==> src/rtl/gb80_pkg.sv <==
// Shared encodings for the gb80 memory bus controller: machine-cycle states,
// open-bus default and bus opcode constants.
package gb80_pkg;

  localparam logic [2:0] ST_IDLE = 3'd0;
  localparam logic [2:0] ST_T1   = 3'd1;
  localparam logic [2:0] ST_T2   = 3'd2;
  localparam logic [2:0] ST_T3   = 3'd3;
  localparam logic [2:0] ST_T4   = 3'd4;

  typedef enum logic [2:0] {
    IDLE = ST_IDLE,
    T1   = ST_T1,
    T2   = ST_T2,
    T3   = ST_T3,
    T4   = ST_T4
  } bus_state_e;

  localparam logic [7:0] OPEN_BUS_DEF = 8'hFF;

  localparam logic OP_READ  = 1'b0;
  localparam logic OP_WRITE = 1'b1;

endpackage

==> src/rtl/gb80_wait_counter.sv <==
// Saturating wait-state counter; terminal count flags MAX_WAIT waits taken.
module gb80_wait_counter #(
  parameter int MAX_WAIT = 15
) (
  input  logic i_clk,
  input  logic i_reset,
  input  logic i_clr,
  input  logic i_en,
  output logic o_tc
);

  logic [7:0] count_q, count_d;

  always_comb begin
    count_d = count_q;
    if (i_clr)
      count_d = '0;
    else if (i_en && !o_tc)
      count_d = count_q + 8'd1;
  end

  always_ff @(posedge i_clk or negedge i_reset) begin
    if (!i_reset) count_q <= '0;
    else          count_q <= count_d;
  end

  assign o_tc = (count_q == 8'(MAX_WAIT));

endmodule

==> src/rtl/gb80_bus_controller.sv <==
// Turns single-byte processor requests into a 4-T-state memory machine cycle
// with wait-state stretching in T3 and an open-bus timeout.
module gb80_bus_controller
  import gb80_pkg::*;
#(
  parameter int                    ADDR_WIDTH = 16,
  parameter int                    DATA_WIDTH = 8,
  parameter int                    MAX_WAIT   = 15,
  parameter logic [DATA_WIDTH-1:0] OPEN_BUS   = OPEN_BUS_DEF
) (
  input  logic                  i_clk,
  input  logic                  i_reset,
  input  logic                  i_req_valid,
  output logic                  o_req_ready,
  input  logic                  i_req_we,
  input  logic [ADDR_WIDTH-1:0] i_req_addr,
  input  logic [DATA_WIDTH-1:0] i_req_wdata,
  output logic                  o_rsp_valid,
  output logic [DATA_WIDTH-1:0] o_rsp_rdata,
  output logic                  o_rsp_error,
  output logic [ADDR_WIDTH-1:0] o_mem_addr,
  output logic [DATA_WIDTH-1:0] o_mem_wdata,
  output logic                  o_mem_rd,
  output logic                  o_mem_wr,
  input  logic [DATA_WIDTH-1:0] i_mem_rdata,
  input  logic                  i_mem_ready
);

  bus_state_e state_q, state_d;

  logic                  we_q, we_d;
  logic [DATA_WIDTH-1:0] wdata_lat_q, wdata_lat_d;
  logic [ADDR_WIDTH-1:0] mem_addr_q, mem_addr_d;
  logic [DATA_WIDTH-1:0] mem_wdata_q, mem_wdata_d;
  logic                  mem_rd_q, mem_rd_d;
  logic                  mem_wr_q, mem_wr_d;
  logic                  rsp_valid_q, rsp_valid_d;
  logic [DATA_WIDTH-1:0] rsp_rdata_q, rsp_rdata_d;
  logic                  rsp_error_q, rsp_error_d;

  logic accept, wait_tc, wait_en, timeout;

  assign o_req_ready = (state_q == IDLE) || (state_q == T4);
  assign accept      = i_req_valid && o_req_ready;
  assign timeout     = (state_q == T3) && !i_mem_ready && wait_tc;
  assign wait_en     = (state_q == T3) && !i_mem_ready;

  gb80_wait_counter #(.MAX_WAIT(MAX_WAIT)) u_wait (
    .i_clk   (i_clk),
    .i_reset (i_reset),
    .i_clr   (state_d == T1),
    .i_en    (wait_en),
    .o_tc    (wait_tc)
  );

  always_comb begin
    state_d = state_q;
    case (state_q)
      IDLE:    state_d = accept ? T1 : IDLE;
      T1:      state_d = T2;
      T2:      state_d = T3;
      T3:      state_d = (i_mem_ready || wait_tc) ? T4 : T3;
      T4:      state_d = accept ? T1 : IDLE;
      default: state_d = IDLE;
    endcase
  end

  // Outputs are registered from the next state so they line up with the
  // T-state they belong to; the address only ever moves on entry to T1.
  always_comb begin
    we_d        = we_q;
    wdata_lat_d = wdata_lat_q;
    mem_addr_d  = mem_addr_q;
    mem_wdata_d = mem_wdata_q;
    rsp_rdata_d = rsp_rdata_q;
    if (accept) begin
      we_d        = i_req_we;
      wdata_lat_d = i_req_wdata;
      mem_addr_d  = i_req_addr;
    end
    if (state_d == T2 && we_q == OP_WRITE)
      mem_wdata_d = wdata_lat_q;
    if (state_q == T3 && we_q == OP_READ) begin
      if (i_mem_ready)  rsp_rdata_d = i_mem_rdata;
      else if (wait_tc) rsp_rdata_d = OPEN_BUS;
    end
    mem_rd_d    = (we_q == OP_READ)  && (state_d == T2 || state_d == T3);
    mem_wr_d    = (we_q == OP_WRITE) && (state_d == T2 || state_d == T3);
    rsp_valid_d = (state_d == T4);
    rsp_error_d = (state_d == T4) && timeout;
  end

  always_ff @(posedge i_clk or negedge i_reset) begin
    if (!i_reset) begin
      state_q     <= IDLE;
      we_q        <= OP_READ;
      wdata_lat_q <= '0;
      mem_addr_q  <= '0;
      mem_wdata_q <= '0;
      mem_rd_q    <= 1'b0;
      mem_wr_q    <= 1'b0;
      rsp_valid_q <= 1'b0;
      rsp_rdata_q <= '0;
      rsp_error_q <= 1'b0;
    end else begin
      state_q     <= state_d;
      we_q        <= we_d;
      wdata_lat_q <= wdata_lat_d;
      mem_addr_q  <= mem_addr_d;
      mem_wdata_q <= mem_wdata_d;
      mem_rd_q    <= mem_rd_d;
      mem_wr_q    <= mem_wr_d;
      rsp_valid_q <= rsp_valid_d;
      rsp_rdata_q <= rsp_rdata_d;
      rsp_error_q <= rsp_error_d;
    end
  end

  assign o_mem_addr  = mem_addr_q;
  assign o_mem_wdata = mem_wdata_q;
  assign o_mem_rd    = mem_rd_q;
  assign o_mem_wr    = mem_wr_q;
  assign o_rsp_valid = rsp_valid_q;
  assign o_rsp_rdata = rsp_rdata_q;
  assign o_rsp_error = rsp_error_q;

endmodule

==> config.mk <==
export PLATFORM = ihp-sg13g2
export DESIGN_NAME = gb80_bus_controller
export DESIGN_NICKNAME = d
export VERILOG_FILES = /design/src/rtl/gb80_pkg.sv /design/src/rtl/gb80_wait_counter.sv /design/src/rtl/gb80_bus_controller.sv
export SDC_FILE = /design/constraint.sdc
export NUM_CORES = 1
export LEC_CHECK = 0
export ABC_AREA = 1
export BUFFER_PORTS_ARGS = -buffer_cell sg13g2_buf_2
export CAP_MARGIN = 20
export CELL_PAD_IN_SITES_DETAIL_PLACEMENT = 0
export CELL_PAD_IN_SITES_GLOBAL_PLACEMENT = 1
export CORE_MARGIN = 24
export CORE_UTILIZATION = 41
export CTS_BUF_LIST = sg13g2_buf_16
export DETAILED_ROUTE_END_ITERATION = 7
export PLACE_DENSITY_LB_ADDON = 0.1
export SETUP_SLACK_MARGIN = 0.2
export SLEW_MARGIN = 20
export SYNTH_ARGS = -nofsm -noshare
export SYNTH_HDL_FRONTEND = slang
export SYNTH_SLANG_ARGS = --single-unit
==> constraint.sdc <==
create_clock -name i_clk -period 1.5 [get_ports i_clk]
set_clock_uncertainty 0.1 [all_clocks]
set_input_delay 0.15 -clock i_clk [delete_from_list [all_inputs] [get_ports i_clk]]
set_output_delay 0.15 -clock i_clk [all_outputs]
set_load 0.02 [all_outputs]
Word-level counts from Yosys, hierarchy flattened --
Index checks and enable logic that the tools add are counted.
Operators by class: $add $sub $neg 1, equal/unequal tests 9, muxes and demuxes 7, bitwise gates (word level) 1, reductions and logical operators 19
Operator list (count):
- $mux 8 | 4
- $eq 3x2->1 const B | 4
- $pmux 3 s4 | 1
- $logic_and 1x1->1 | 9
- $add 8x1->8 const B | 1
- $eq 8x4->1 const B | 1
- $eq 3x1->1 const B | 2
- $eq 3x3->1 const B | 2
- $reduce_bool 2->1 | 2
- $logic_not 3->1 | 1
- $logic_or 1x1->1 | 3
- $mux 3 | 1
- $logic_not 1->1 | 2
- $reduce_and 2->1 | 1
- $reduce_or 2->1 | 1
- $mux 1 | 1
- $not 1->1 | 1
Storage, ports and cells: flip-flop bits (word level) 56, input bits 37, output and inout bits 37, word-level logic and storage cells 48

Logic depth before layout (Yosys ltp) --
Gate-level depths: netlist (run 1).
depth in word-level cells 8, depth in mapped cells 8, depth with buffers taken out 8

Modules after synthesis --
Synthesis (run 1) repeated with hierarchy kept, for this count alone.
Second synthesis, totals: cells, all modules 235, area total of the unflattened synthesis 4421.7 um2
By module, submodules not included:
- gb80_bus_controller | instances 1, cells an instance 176, area each 3603.4 um2, seq. area each 2302.5 um2
- gb80_wait_counter | instances 1, cells an instance 59, area each 818.3 um2, seq. area each 391.9 um2

Least setup slack after synthesis (run 1) --
OpenSTA, ideal clock, no wires.
path kind register to register, start reg state_q[0], end reg mem_addr_q[0], in the netlist o_mem_addr[0], library setup time 0.119 ns, data arrival time 0.935 ns, data required time 1.281 ns, path slack 0.346 ns, stages on the path, launching flop included 6, path buffers 2, period minus slack after synthesis 1.154 ns, path through dfrbpq_1 > nor2_1 > nand2_1 > buf_1 > buf_1 > mux2_1
Between the ends: word-level cells in the longest chain between the ends 3, elaborated cells between the ends (all ways) 4, classes of those cells 1 x eq/ne; 3 x reduce/logical
RTL lines:
- start, declared | RTL line gb80_bus_controller.sv:29 | bus_state_e state_q, state_d;
- start signal, assigned | RTL line gb80_bus_controller.sv:106 | state_q <= state_d;
- $eq 3x3->1 or $logic_not 3->1 (tied branches) | RTL line gb80_bus_controller.sv:43 | assign o_req_ready = (state_q == IDLE) || (state_q == T4);
- $logic_or 1x1->1 * | RTL line gb80_bus_controller.sv:43
- net o_req_ready | RTL line gb80_bus_controller.sv:14 | output logic o_req_ready,
- $logic_and 1x1->1 * | RTL line gb80_bus_controller.sv:44 | assign accept = i_req_valid && o_req_ready;
- end signal, assigned | RTL line gb80_bus_controller.sv:109 | mem_addr_q <= mem_addr_d;
- end, declared | RTL line gb80_bus_controller.sv:33 | logic [ADDR_WIDTH-1:0] mem_addr_q, mem_addr_d;
Mark *: on every way through the listed nets, which the timed path passes. The rest lies on a longest branch. A chain may end at the register's enable or synchronous reset.

==> summary.txt, run 1 <==
Final layout
  • Commonest non-fill, non-tap cell in the layout: buf_2
  • Syn-to-layout area delta: 28.5%
  • Layout Cells excl Fill: 294
  • Antenna Cells: 0
  • Fillers: 512
  • Fraction of layout cells with a size suffix above 1: 31.0%
  • Nets: 332
  • Utilization after layout: 56.3%
  • Leading cell types in the layout, fill and taps excluded: buf_2, dfrbpq_1, nand2_1

Critical path
  • Worst Path Class, Setup: flip-flop to flip-flop
  • Data required, critical path: 1.45 ns
  • CP endpoint kind: flip-flop
  • WP data arrival: 1.12 ns
  • Startpoint types: flip-flop
  • R2R depth: 7
  • Worst r2r dst: u_wait.count_q[4]
  • R2R Setup Slk: 0.33 ns
  • Crit path max-delay family: simple AND/OR/NAND/NOR gates
  • CP max stage cell: dfrbpq_1
  • CP max stage delay: 0.19 ns
  • Worst reg2reg path startpoint: o_rsp_valid
  • Cells along the critical path: inv_1 -> nand3_1 -> nor2_1 -> nand2_1 -> o21ai_1 -> nand2_1 -> inv_1
  • Buf/Inv on CP: 2
  • CP max FO: 5

Pwr
  • PwrDens: 1070 mW/mm^2
  • Maximum vdd ir drop: 0.00713 V
  • Leak Pwr: 296 nW

Route
  • Pre-Repair DR Iteration Count: 4
  • Via count: 1559
  • Average routed wire per standard cell: 25.9 um
  • Vias per cell: 5.30
  • Number of routed nets with antenna violations: 0
  • Final WL: 7620 um
  • # DRC: 0
  • 1st-iter DRT viols: 62

Worst hold path
  • Hold Crit Class: primary input to flip-flop
  • Worst Hold End: we_q
  • Hold Startpoint: i_req_we
  • WHS Path Cells: 3

Timing
  • Fmax: 854 MHz
  • Crit share post-route: 78.1%
  • Slew headroom: 90.5%
  • Hold slack: 0.0817 ns
  • Tmin final: 1.17 ns
  • Sum Neg Setup Slack: 0 ns
  • Hold Vio Cnt, Final: 0
  • Final Max Tran Viols: 0
  • Worst-Margin Slew: 0.238 ns
  • Max-fanout violation count: 0
  • RSZ-0062 raised after global routing: false
  • Final setup viols: 0
  • Final WS setup: 0.329 ns

Floorplan
  • Die Ht: 149 um
  • IO Pins: 74
  • Die W: 149 um
  • Starting Density: 43.8%
  • Tap Count: 0
  • Die area: 0.0221 mm^2
  • FP Rows: 25
  • Core area: 0.00948 mm^2

Placement
  • Setup WS pre-CTS: 0.280 ns
  • Dpl cells: 283
  • Final GP Congestion: 0.548
  • Port buffer count: 73
  • HPWL after DPL: 6310 um

Synthesis
  • Syn Area/Cell: 21.1 um^2
  • Netlist cell types: 18
  • Seq/Total Area, Yosys: 64.9%
  • Net Count, Synth: 234
  • Synth warn: 1
  • Cells after Synth: 197
  • Synthesized flop and latch total: 55
  • Synthesized cell area: 0.00415 mm^2

GRT
  • Remaining global-route overflow: 0
  • Global-route wire length before repair: 11600 um
  • Vias in the first global route: 1764
  • Initial antenna violation count: 0
  • Total GRT Usage: 4.87%
  • Largest net degree at the start of global routing: 9

CTS
  • H-tree Lvls: 3
  • Clk buf depth: 2
  • Setup bufs post-CTS: 0
  • Post-CTS sizing: 0
  • CTS Sinks: 55
  • CTS Buf Count: 9
  • Skew-Pair Late Insertion Delay: 0.16 ns
  • Cts hold-fix bufs: 0
  • Root Buffer: buf_16
  • Clk pin slew, worst setup/hold paths: 0.02 ns
  • CTS tree: done

Run status
  • Status: finished, final reports clean

Flow run
  • Number of max-cap violations: 0
stage by stage:
step | total power, W | instance area [um^2]
floorplan | 0.00391 | 4150
global placement | 0.00450 | 4910
detailed placement | 0.00451 | 4910
CTS | 0.00579 | 5330
global route | 0.00600 | 5330
finish | 0.00572 | 5330
how the worst max path moves through the flow:
| stage | from | end | slack [ns] | cells past startpoint |
|---|---|---|---|---|
| final | o_rsp_valid | u_wait.count_q[4] | 0.33 | 7 |
| after global routing | o_rsp_valid | u_wait.count_q[6] | 0.20 | 6 |
| after CTS | u_wait.count_q[0] | o_rsp_rdata[6] | 0.27 | 7 |
| after detailed placement | u_wait.count_q[0] | o_rsp_rdata[6] | 0.28 | 7 |
| after global placement | u_wait.count_q[0] | o_rsp_rdata[1] | 0.32 | 7 |
| after floorplan | state_q[0] | o_mem_addr[0] | 0.35 | 5 |
flip-flops by register name, summed over array words and instances (netlist names):
register / count
o_mem_rd: 1
wdata_lat_q: 8
we_q: 1
o_mem_addr: 16
o_mem_wr: 1
u_wait.count_q: 8
state_q: 2
o_rsp_valid: 1
o_rsp_error: 1
o_rsp_rdata: 8
o_mem_wdata: 8
worst reg2reg max path, delay by kind of cell, from the launching register on:
kind | cells | stage delay, ns
and+or+nand+nor | 4 | 0.56
AOI/OAI and AO/OA | 1 | 0.13
buffers and inverters | 2 | 0.07
DFF | 1 | 0.19
metal layers:
| metal | global-route usage [%] | vias up | wire length, um |
|---|---|---|---|
| Metal5 | 0 | - | 0 |
| Metal1 | - | 896 | - |
| Metal4 | 0 | 0 | 0 |
| Metal3 | 8.19 | 0 | 3620 |
| Metal2 | 11.6 | 663 | 4000 |
power by group:
part | total, W | switching [W] | internal [W]
clock | 0.00127 | 0.000395 | 0.000873
sequential | 0.00306 | 0.000197 | 0.00287
combinational | 0.00138 | 0.000704 | 0.000679
logic make-up (layout without fill, tap and decap cells):
family,count (synthesis),in the layout,synth area share [%]
AOI/OAI and AO/OA,10,10,2.32
buffers and inverters,20,117,2.93
DFF,55,55,64.9
muxes,32,32,14.0
and+or+nand+nor,80,80,15.9
final cells by class:
class                      instances  area [um^2]  area share [%]
inverter                          14         78.0            1.46
sequential                        55         2690            50.5
timing repair buffer              93          813            15.2
clock buffer                       9          408            7.65
multi-input combinational        122         1340            25.0
clock inverter                     1         5.44           0.102
synth_stat cells:
cell type,n,area (um^2)
dfrbpq_1,55,2690
nand2_1,33,240
mux2_1,32,581
inv_1,13,70.8
nor2_1,13,94.3
nand3_1,12,109
nand2b_1,9,81.6
a21oi_1,6,54.4
buf_1,6,43.5
nor2b_1,4,36.3
nand2_2,3,32.7
o21ai_1,3,27.2
nand4_1,2,21.8
nor3_1,2,18.1
a21oi_2,1,14.5
and2_1,1,9.07
inv_2,1,7.26
nor3_2,1,16.3
Power figures use the tool's default switching activity.
==> run 2, diff against run 1 <==
--- a/config.mk
+++ b/config.mk
@@ -11,7 +11,7 @@
 export CELL_PAD_IN_SITES_DETAIL_PLACEMENT = 0
 export CELL_PAD_IN_SITES_GLOBAL_PLACEMENT = 1
 export CORE_MARGIN = 24
-export CORE_UTILIZATION = 41
+export CORE_UTILIZATION = 37
 export CTS_BUF_LIST = sg13g2_buf_16
 export DETAILED_ROUTE_END_ITERATION = 7
 export PLACE_DENSITY_LB_ADDON = 0.1
==> constraint.sdc (replaced) <==
create_clock -name i_clk -period 1.05 [get_ports i_clk]
set_clock_uncertainty 0.1 [all_clocks]
set_input_delay 0.105 -clock i_clk [delete_from_list [all_inputs] [get_ports i_clk]]
set_output_delay 0.105 -clock i_clk [all_outputs]
set_load 0.02 [all_outputs]
==> run 2 against run 1 <==
First-iteration DRC count grew 13%. Wire length up 8.0%. Cell area is 11% higher. Critical endpoint unchanged. Largest cell class unchanged. Largest power group unchanged.
==> summary.txt, run 2 (synthesized netlist as in run 1, its figures left out) <==
Critical path
  • Worst Path Class, Setup: flip-flop to flip-flop
  • Worst reg2reg path startpoint: state_q[0]
  • Startpoint types: flip-flop
  • Data required, critical path: 1.00 ns (-0.45 ns)
  • CP endpoint kind: flip-flop
  • Cells along the critical path: buf_1 -> buf_8 -> nor2_2 -> nand2_2 -> buf_8 -> buf_4 -> nor2b_1 -> nand2_1 -> inv_1
  • CP max stage delay: 0.18 ns (about the same)
  • CP startpoint: state_q[0]
  • CP max stage cell: dfrbpq_2
  • WP data arrival: 0.98 ns (-0.14 ns)
  • Crit-path most repeated cell: buf_8
  • CP max FO: 8 (+3)

Floorplan
  • Tap Count: 0 (unchanged)
  • Core area: 0.0108 mm^2 (+14%)
  • IO Pins: 74 (unchanged)
  • Starting Density: 38.5% (-5.3 points)
  • Die Ht: 154 um (+3.6%)
  • Die area: 0.0237 mm^2 (+7.3%)
  • Die W: 154 um (+3.6%)
  • FP Rows: 27 (+8.0%)

CTS
  • Root Buffer: buf_16
  • CTS tree: done
  • CTS Sinks: 55 (unchanged)
  • Skew-Pair Late Insertion Delay: 0.16 ns (about the same)
  • Clk buf depth: 2 (unchanged)
  • CTS Buf Count: 9 (unchanged)
  • H-tree Lvls: 3 (unchanged)
  • Clk pin slew, worst setup/hold paths: 0.02 ns (about the same)

Final layout
  • Syn-to-layout area delta: 43.3%
  • Utilization after layout: 55.2% (-1.1 points)
  • Layout Cells excl Fill: 332 (+13%)
  • Leading cell types in the layout, fill and taps excluded: buf_2, dfrbpq_1, mux2_1
  • Nets: 364 (+9.6%)
  • Commonest non-fill, non-tap cell in the layout: buf_2
  • Antenna Cells: 0 (unchanged)
  • Fraction of layout cells with a size suffix above 1: 43.1% (+12 points)
  • Flip-flop count of the largest register after layout: 16 (unchanged)

Route
  • Final WL: 8230 um (+8.0%)
  • Routed wl Metal4: 5 um (+5 um)
  • 1st-iter DRT viols: 70 (+13%)
  • Number of routed nets with antenna violations: 0 (unchanged)
  • Vias per cell: 5.05 (-4.9%)
  • Routed Metal2 length: 4440 um (+11%)
  • Pre-Repair DR Iteration Count: 3 (-1)
  • DR WL Metal3: 3780 um (+4.5%)
  • Via count: 1675 (+7.4%)
  • Average routed wire per standard cell: 24.8 um (-4.4%)
  • # DRC: 0 (unchanged)

Placement
  • Port buffer count: 73 (unchanged)
  • Final GP Congestion: 0.547 (about the same)
  • HPWL after DPL: 6340 um (+0.47%)
  • Dpl cells: 295 (+4.2%)

Worst hold path
  • Hold Crit Class: primary input to flip-flop
  • Hold Startpoint: i_req_addr[13]

Pwr
  • Leak Pwr: 350 nW (+18%)
  • Total power: 0.00877 W (+53%)
  • Maximum vdd ir drop: 0.0144 V (+100%)
  • PwrDens: 1470 mW/mm^2 (+38%)

GRT
  • Remaining global-route overflow: 0 (unchanged)
  • Vias in the first global route: 2006 (+14%)
  • Total GRT Usage: 4.91% (+0.046 points)
  • Largest net degree at the start of global routing: 9 (unchanged)
  • Initial antenna violation count: 0 (unchanged)
  • Global-route wire length before repair: 12900 um (+11%)

Timing
  • Sum Neg Setup Slack: 0 ns (unchanged)
  • Tmin final: 1.03 ns (-0.139 ns)
  • Crit share post-route: 98.3% (+20 points)
  • Final Max Tran Viols: 0 (unchanged)
  • Final setup viols: 0 (unchanged)
  • Worst-Margin Slew: 0.220 ns (-0.0181 ns)
  • Fmax: 969 MHz (+13%)
  • Slew headroom: 91.2% (+0.72 points)
  • Hold Vio Cnt, Final: 0 (unchanged)
  • RSZ-0062 raised after global routing: true
  • Max-fanout violation count: 0 (unchanged)

Flow run
  • Number of max-cap violations: 0 (unchanged)

Run status
  • Status: finished, final reports clean
-- run 2: changes by cell type in the layout (fill, tap and decap cells not counted), sizes merged --
cell / previous run / this run
dlygate4sd3: 0 / 1
inv: 15 / 21
buf: 102 / 133
-- run 2: final timing paths --
kind                       slack [ns]                 to  depth (start not counted)
min in group asynchronous        0.06     o_mem_wdata[2]                          1
setup / recovery                 0.02  u_wait.count_q[4]                          9
hold / removal                   0.04     o_mem_addr[13]                          2
setup reg to reg                 0.02  u_wait.count_q[4]                          9
max in group asynchronous        0.49     wdata_lat_q[7]                          3
hold reg to reg                  0.18     o_rsp_rdata[7]                          2
-- run 2: worst max-delay path, delay by kind of cell (launching register included) --
kind                   cells  cell delay (ns)
buffers and inverters      5             0.38
flip-flops                 1             0.18
AND/OR/NAND/NOR            4             0.26
-- run 2: routing by layer --
layer   GRT usage [%]  share of wire (%)  up-vias
Metal5              0                  0        -
Metal2           11.6                 54      716
Metal1              -                  -      957
Metal4              0              0.061        0
Metal3           8.36                 46        2
-- run 2: through the flow --
stage / instance area, um^2 / hold WS (ns) / setup slack (ns)
after floorplan: 4310 / 0.102 / -0.0346
after global placement: 5040 / 0.177 / -0.0215
after detailed placement: 5040 / 0.179 / -0.0304
after CTS: 5790 / 0.0224 / 0.0270
after global routing: 5950 / 0.0214 / -0.0756
final: 5950 / 0.0354 / 0.0177
-- run 2: area by class of cell --
cell class / instances / area, um^2
Fill cell: 583 / 4830
Sequential cell: 55 / 2700
Multi-Input combinational cell: 122 / 1440
Timing Repair Buffer: 125 / 1280
Clock buffer: 9 / 408
Inverter: 14 / 83.5
Clock inverter: 7 / 38.1
-- run 2: timing repair --
item / CTS / global route
pin swaps: 7 / 13
hold endpoints to repair: 1 / 0
setup endpoints to repair: 54 / 56
setup buffers: 14 / 6
hold buffers: 1 / 0
gates resized for setup: 32 / 19
-- run 2: report_power, final --
group	switching [W]	internal (W)	total (W)
Clock	0.000599	0.00127	0.00187
Combinational	0.00116	0.00135	0.00251
Sequential	0.000282	0.00411	0.00439
Total	0.00204	0.00673	0.00877
==> run 3, diff against run 2 <==
--- a/config.mk
+++ b/config.mk
@@ -8,11 +8,11 @@
 export ABC_AREA = 1
 export BUFFER_PORTS_ARGS = -buffer_cell sg13g2_buf_2
 export CAP_MARGIN = 20
-export CELL_PAD_IN_SITES_DETAIL_PLACEMENT = 0
-export CELL_PAD_IN_SITES_GLOBAL_PLACEMENT = 1
+export CELL_PAD_IN_SITES_DETAIL_PLACEMENT = 1
+export CELL_PAD_IN_SITES_GLOBAL_PLACEMENT = 2
 export CORE_MARGIN = 24
-export CORE_UTILIZATION = 37
-export CTS_BUF_LIST = sg13g2_buf_16
+export CORE_UTILIZATION = 32
+export CTS_BUF_LIST = sg13g2_buf_8
 export DETAILED_ROUTE_END_ITERATION = 7
 export PLACE_DENSITY_LB_ADDON = 0.1
 export SETUP_SLACK_MARGIN = 0.2
==> constraint.sdc (replaced) <==
create_clock -name i_clk -period 1.05 [get_ports i_clk]
set_clock_uncertainty 0.1 [all_clocks]
set_input_delay 0.105 -clock i_clk [delete_from_list [all_inputs] [get_ports i_clk]]
set_output_delay 0.105 -clock i_clk [all_outputs]
set_load 0.1 [all_outputs]
==> run 3 against run 2 <==
Count of clock-buffer cells in the layout unchanged. Clock power is 37% lower. Final cell count down 1.2%. Hold slack got worse by 0.022 ns. Largest cell class unchanged. Sequential cell count is the same. Critical path depth unchanged. Critical endpoint is now u_wait.count_q[1]. Non-clock buffer count down 3. Sequential share of layout area increased by 0.83 points. Global-route usage decreased by 0.20 points. Fmax is 0.40% lower. Via count up 1.3%. Utilization fell by 8.3 points.
==> summary.txt, run 3 (synthesized netlist as in run 1, its figures left out) <==
Run status
  • Status: finished, final reports clean

Placement
  • HPWL after DPL: 6890 um (+8.7%)
  • Port buffer count: 73 (unchanged)
  • Post-placement cell area: 0.00507 mm^2 (+0.47%)
  • Final GP Congestion: 0.528 (-3.5%)

GRT
  • Total GRT Usage: 4.71% (-0.20 points)
  • Initial antenna violation count: 0 (unchanged)
  • Remaining global-route overflow: 0 (unchanged)
  • Global-route track usage on Metal3: 7.40% (-0.96 points)
  • Metal2 Use GR: 11.9% (+0.30 points)
  • Vias in the first global route: 1941 (-3.2%)
  • GRT Max-Usage Layer: Metal2
  • Global-route wire length before repair: 13600 um (+4.8%)
  • GR Util Metal4: 0% (unchanged)
  • Largest net degree at the start of global routing: 9 (unchanged)

Critical path
  • Data required, critical path: 1.00 ns (about the same)
  • Startpoint types: flip-flop
  • WP data arrival: 0.99 ns (about the same)
  • CP endpoint kind: flip-flop
  • R2R Setup Slk: 0.01 ns (about the same)
  • Worst Path Class, Setup: flip-flop to flip-flop
  • CP max FO: 4 (-4)

Pwr
  • Sw Ratio: 38.4% (+15 points)
  • Reg power frac: 43.4% (-6.7 points)
  • Combinational group share of total power: 45.0% (+16 points)
  • Maximum vdd ir drop: 0.0114 V (-21%)
  • Cell Int Power: 0.00622 W (-7.6%)
  • Clk pwr share: 11.6% (-9.7 points)
  • NetSw: 0.00388 W (+90%)
  • Leak Pwr: 432 nW (+23%)
  • PwrDens: 1730 mW/mm^2 (+17%)

Floorplan
  • IO Pins: 74 (unchanged)
  • Starting Density: 33.3% (-5.2 points)
  • Die W: 162 um (+5.2%)
  • Tap Count: 0 (unchanged)
  • FP Rows: 29 (+7.4%)
  • Die Ht: 162 um (+5.2%)
  • Die area: 0.0262 mm^2 (+11%)
  • Core area: 0.0125 mm^2 (+16%)

Route
  • DR WL Metal3: 3780 um (about the same)
  • Routed Metal2 length: 5030 um (+13%)
  • Via count: 1696 (+1.3%)
  • Final WL: 8820 um (+7.2%)
  • 1st-iter DRT viols: 56 (-20%)
  • Routed wl Metal4: 13 um (+160%)
  • Vias per cell: 5.17 (+2.5%)
  • Pre-Repair DR Iteration Count: 4 (+1)
  • Average routed wire per standard cell: 26.9 um (+8.5%)
  • # DRC: 0 (unchanged)
  • Number of routed nets with antenna violations: 0 (unchanged)

CTS
  • Clk buf depth: 2 (unchanged)
  • H-tree Lvls: 3 (unchanged)
  • CTS Sinks: 55 (unchanged)
  • Skew-Pair Late Insertion Delay: 0.18 ns (+0.02 ns)
  • CTS Buf Count: 9 (unchanged)
  • Clk pin slew, worst setup/hold paths: 0.03 ns (about the same)
  • Root Buffer: buf_8
  • CTS tree: done

Final layout
  • Flip-flop count of the largest register after layout: 16 (unchanged)
  • Commonest non-fill, non-tap cell in the layout: buf_2
  • Utilization after layout: 46.9% (-8.3 points)
  • Finished Cell Area: 0.00584 mm^2 (-1.7%)
  • Fraction of layout cells with a size suffix above 1: 46.3% (+3.3 points)
  • Antenna Cells: 0 (unchanged)
  • Nets: 361 (-0.82%)
  • Leading cell types in the layout, fill and taps excluded: buf_2, dfrbpq_1, mux2_1
  • Syn-to-layout area delta: 40.8%

Timing
  • Final Max Tran Viols: 0 (unchanged)
  • Final setup viols: 0 (unchanged)
  • Hold slack: 0.0133 ns (-0.0222 ns)
  • Crit share post-route: 98.7% (+0.39 points)
  • Max-fanout violation count: 0 (unchanged)
  • Slew headroom: 91.0% (-0.21 points)
  • RSZ-0062 raised after global routing: true
  • Hold Vio Cnt, Final: 0 (unchanged)
  • Fmax: 965 MHz (-0.40%)
  • Tmin final: 1.04 ns (+0.00411 ns)
  • Worst-Margin Slew: 0.225 ns (+0.00520 ns)

Flow run
  • Number of max-cap violations: 0 (unchanged)

Worst hold path
  • Hold Crit Class: primary input to flip-flop
## run 3: changes by cell type in the layout (fill, tap and decap cells not counted), moves of 2 or more
| cell | delta |
|---|---|
| buf_1 | -6 |
| buf_16 | -7 |
| buf_2 | +2 |
| buf_4 | -4 |
| buf_8 | +12 |
| nor2_1 | -3 |
| nor2_2 | +3 |
## run 3: path summary, 6_finish.rpt
| check | start | cells past startpoint | endpoint |
|---|---|---|---|
| worst max-delay path | o_rsp_valid | 9 | u_wait.count_q[1] |
| min in group asynchronous | i_reset | 1 | o_mem_addr[5] |
| worst max register to register | o_rsp_valid | 9 | u_wait.count_q[1] |
| max in group asynchronous | i_reset | 3 | o_mem_wdata[2] |
| worst min-delay path | i_req_we | 3 | we_q |
| worst min register to register | we_q | 1 | o_mem_rd |
## run 3: metal layers
layer	vias up	part of all wire, %
Metal5	-	0
Metal3	3	43
Metal2	740	57
Metal4	0	0.15
Metal1	953	-
## run 3: per-stage QoR
step / power (W) / instances / setup TNS, ns / setup WS (ns)
4_1_cts: 0.0100 / 319 / 0 / 0.00875
5_1_grt: 0.0105 / 328 / -0.910 / -0.0737
6_report: 0.0101 / 328 / 0 / 0.0136
3_3_place_gp: 0.00849 / 292 / -0.0594 / -0.0108
2_1_floorplan: 0.00764 / 197 / -4.59 / -0.146
3_5_place_dp: 0.00851 / 292 / -0.0828 / -0.0153
## run 3: cell type report
cell class	instances	area, um^2
timing repair buffer	122	1360
multi-input combinational	122	1460
inverter	14	83.5
fill	823	6630
clock inverter	6	32.7
clock buffer	9	212
sequential	55	2700
## run 3: power groups by stage
| stage | Clock (W) | Sequential, W | Combinational (W) |
|---|---|---|---|
| 2_1_floorplan | 0 | 0.00656 | 0.00108 |
| 3_3_place_gp | 0 | 0.00441 | 0.00408 |
| 3_5_place_dp | 0 | 0.00442 | 0.00410 |
| 4_1_cts | 0.00120 | 0.00440 | 0.00444 |
| 5_1_grt | 0.00128 | 0.00447 | 0.00478 |
| 6_report | 0.00117 | 0.00438 | 0.00455 |
## run 3: what timing repair did
item / 4_1_cts / 5_1_grt
gates resized for setup: 32 / 22
endpoints found under the hold margin: 0 / 1
hold buffers: 0 / 1
pin swaps: 10 / 18
setup buffers: 12 / 8
setup endpoints to repair: 56 / 56
## run 3: worst max-delay path: stages (launching register included)
cell and delay [ns]:
dfrbpq_2 0.19, inv_2 0.02, nand3_1 0.08, buf_2 0.11
nor2_2 0.10, nand2_2 0.09, buf_2 0.09, nor2_2 0.04
nor2_1 0.03, nor2_1 0.06
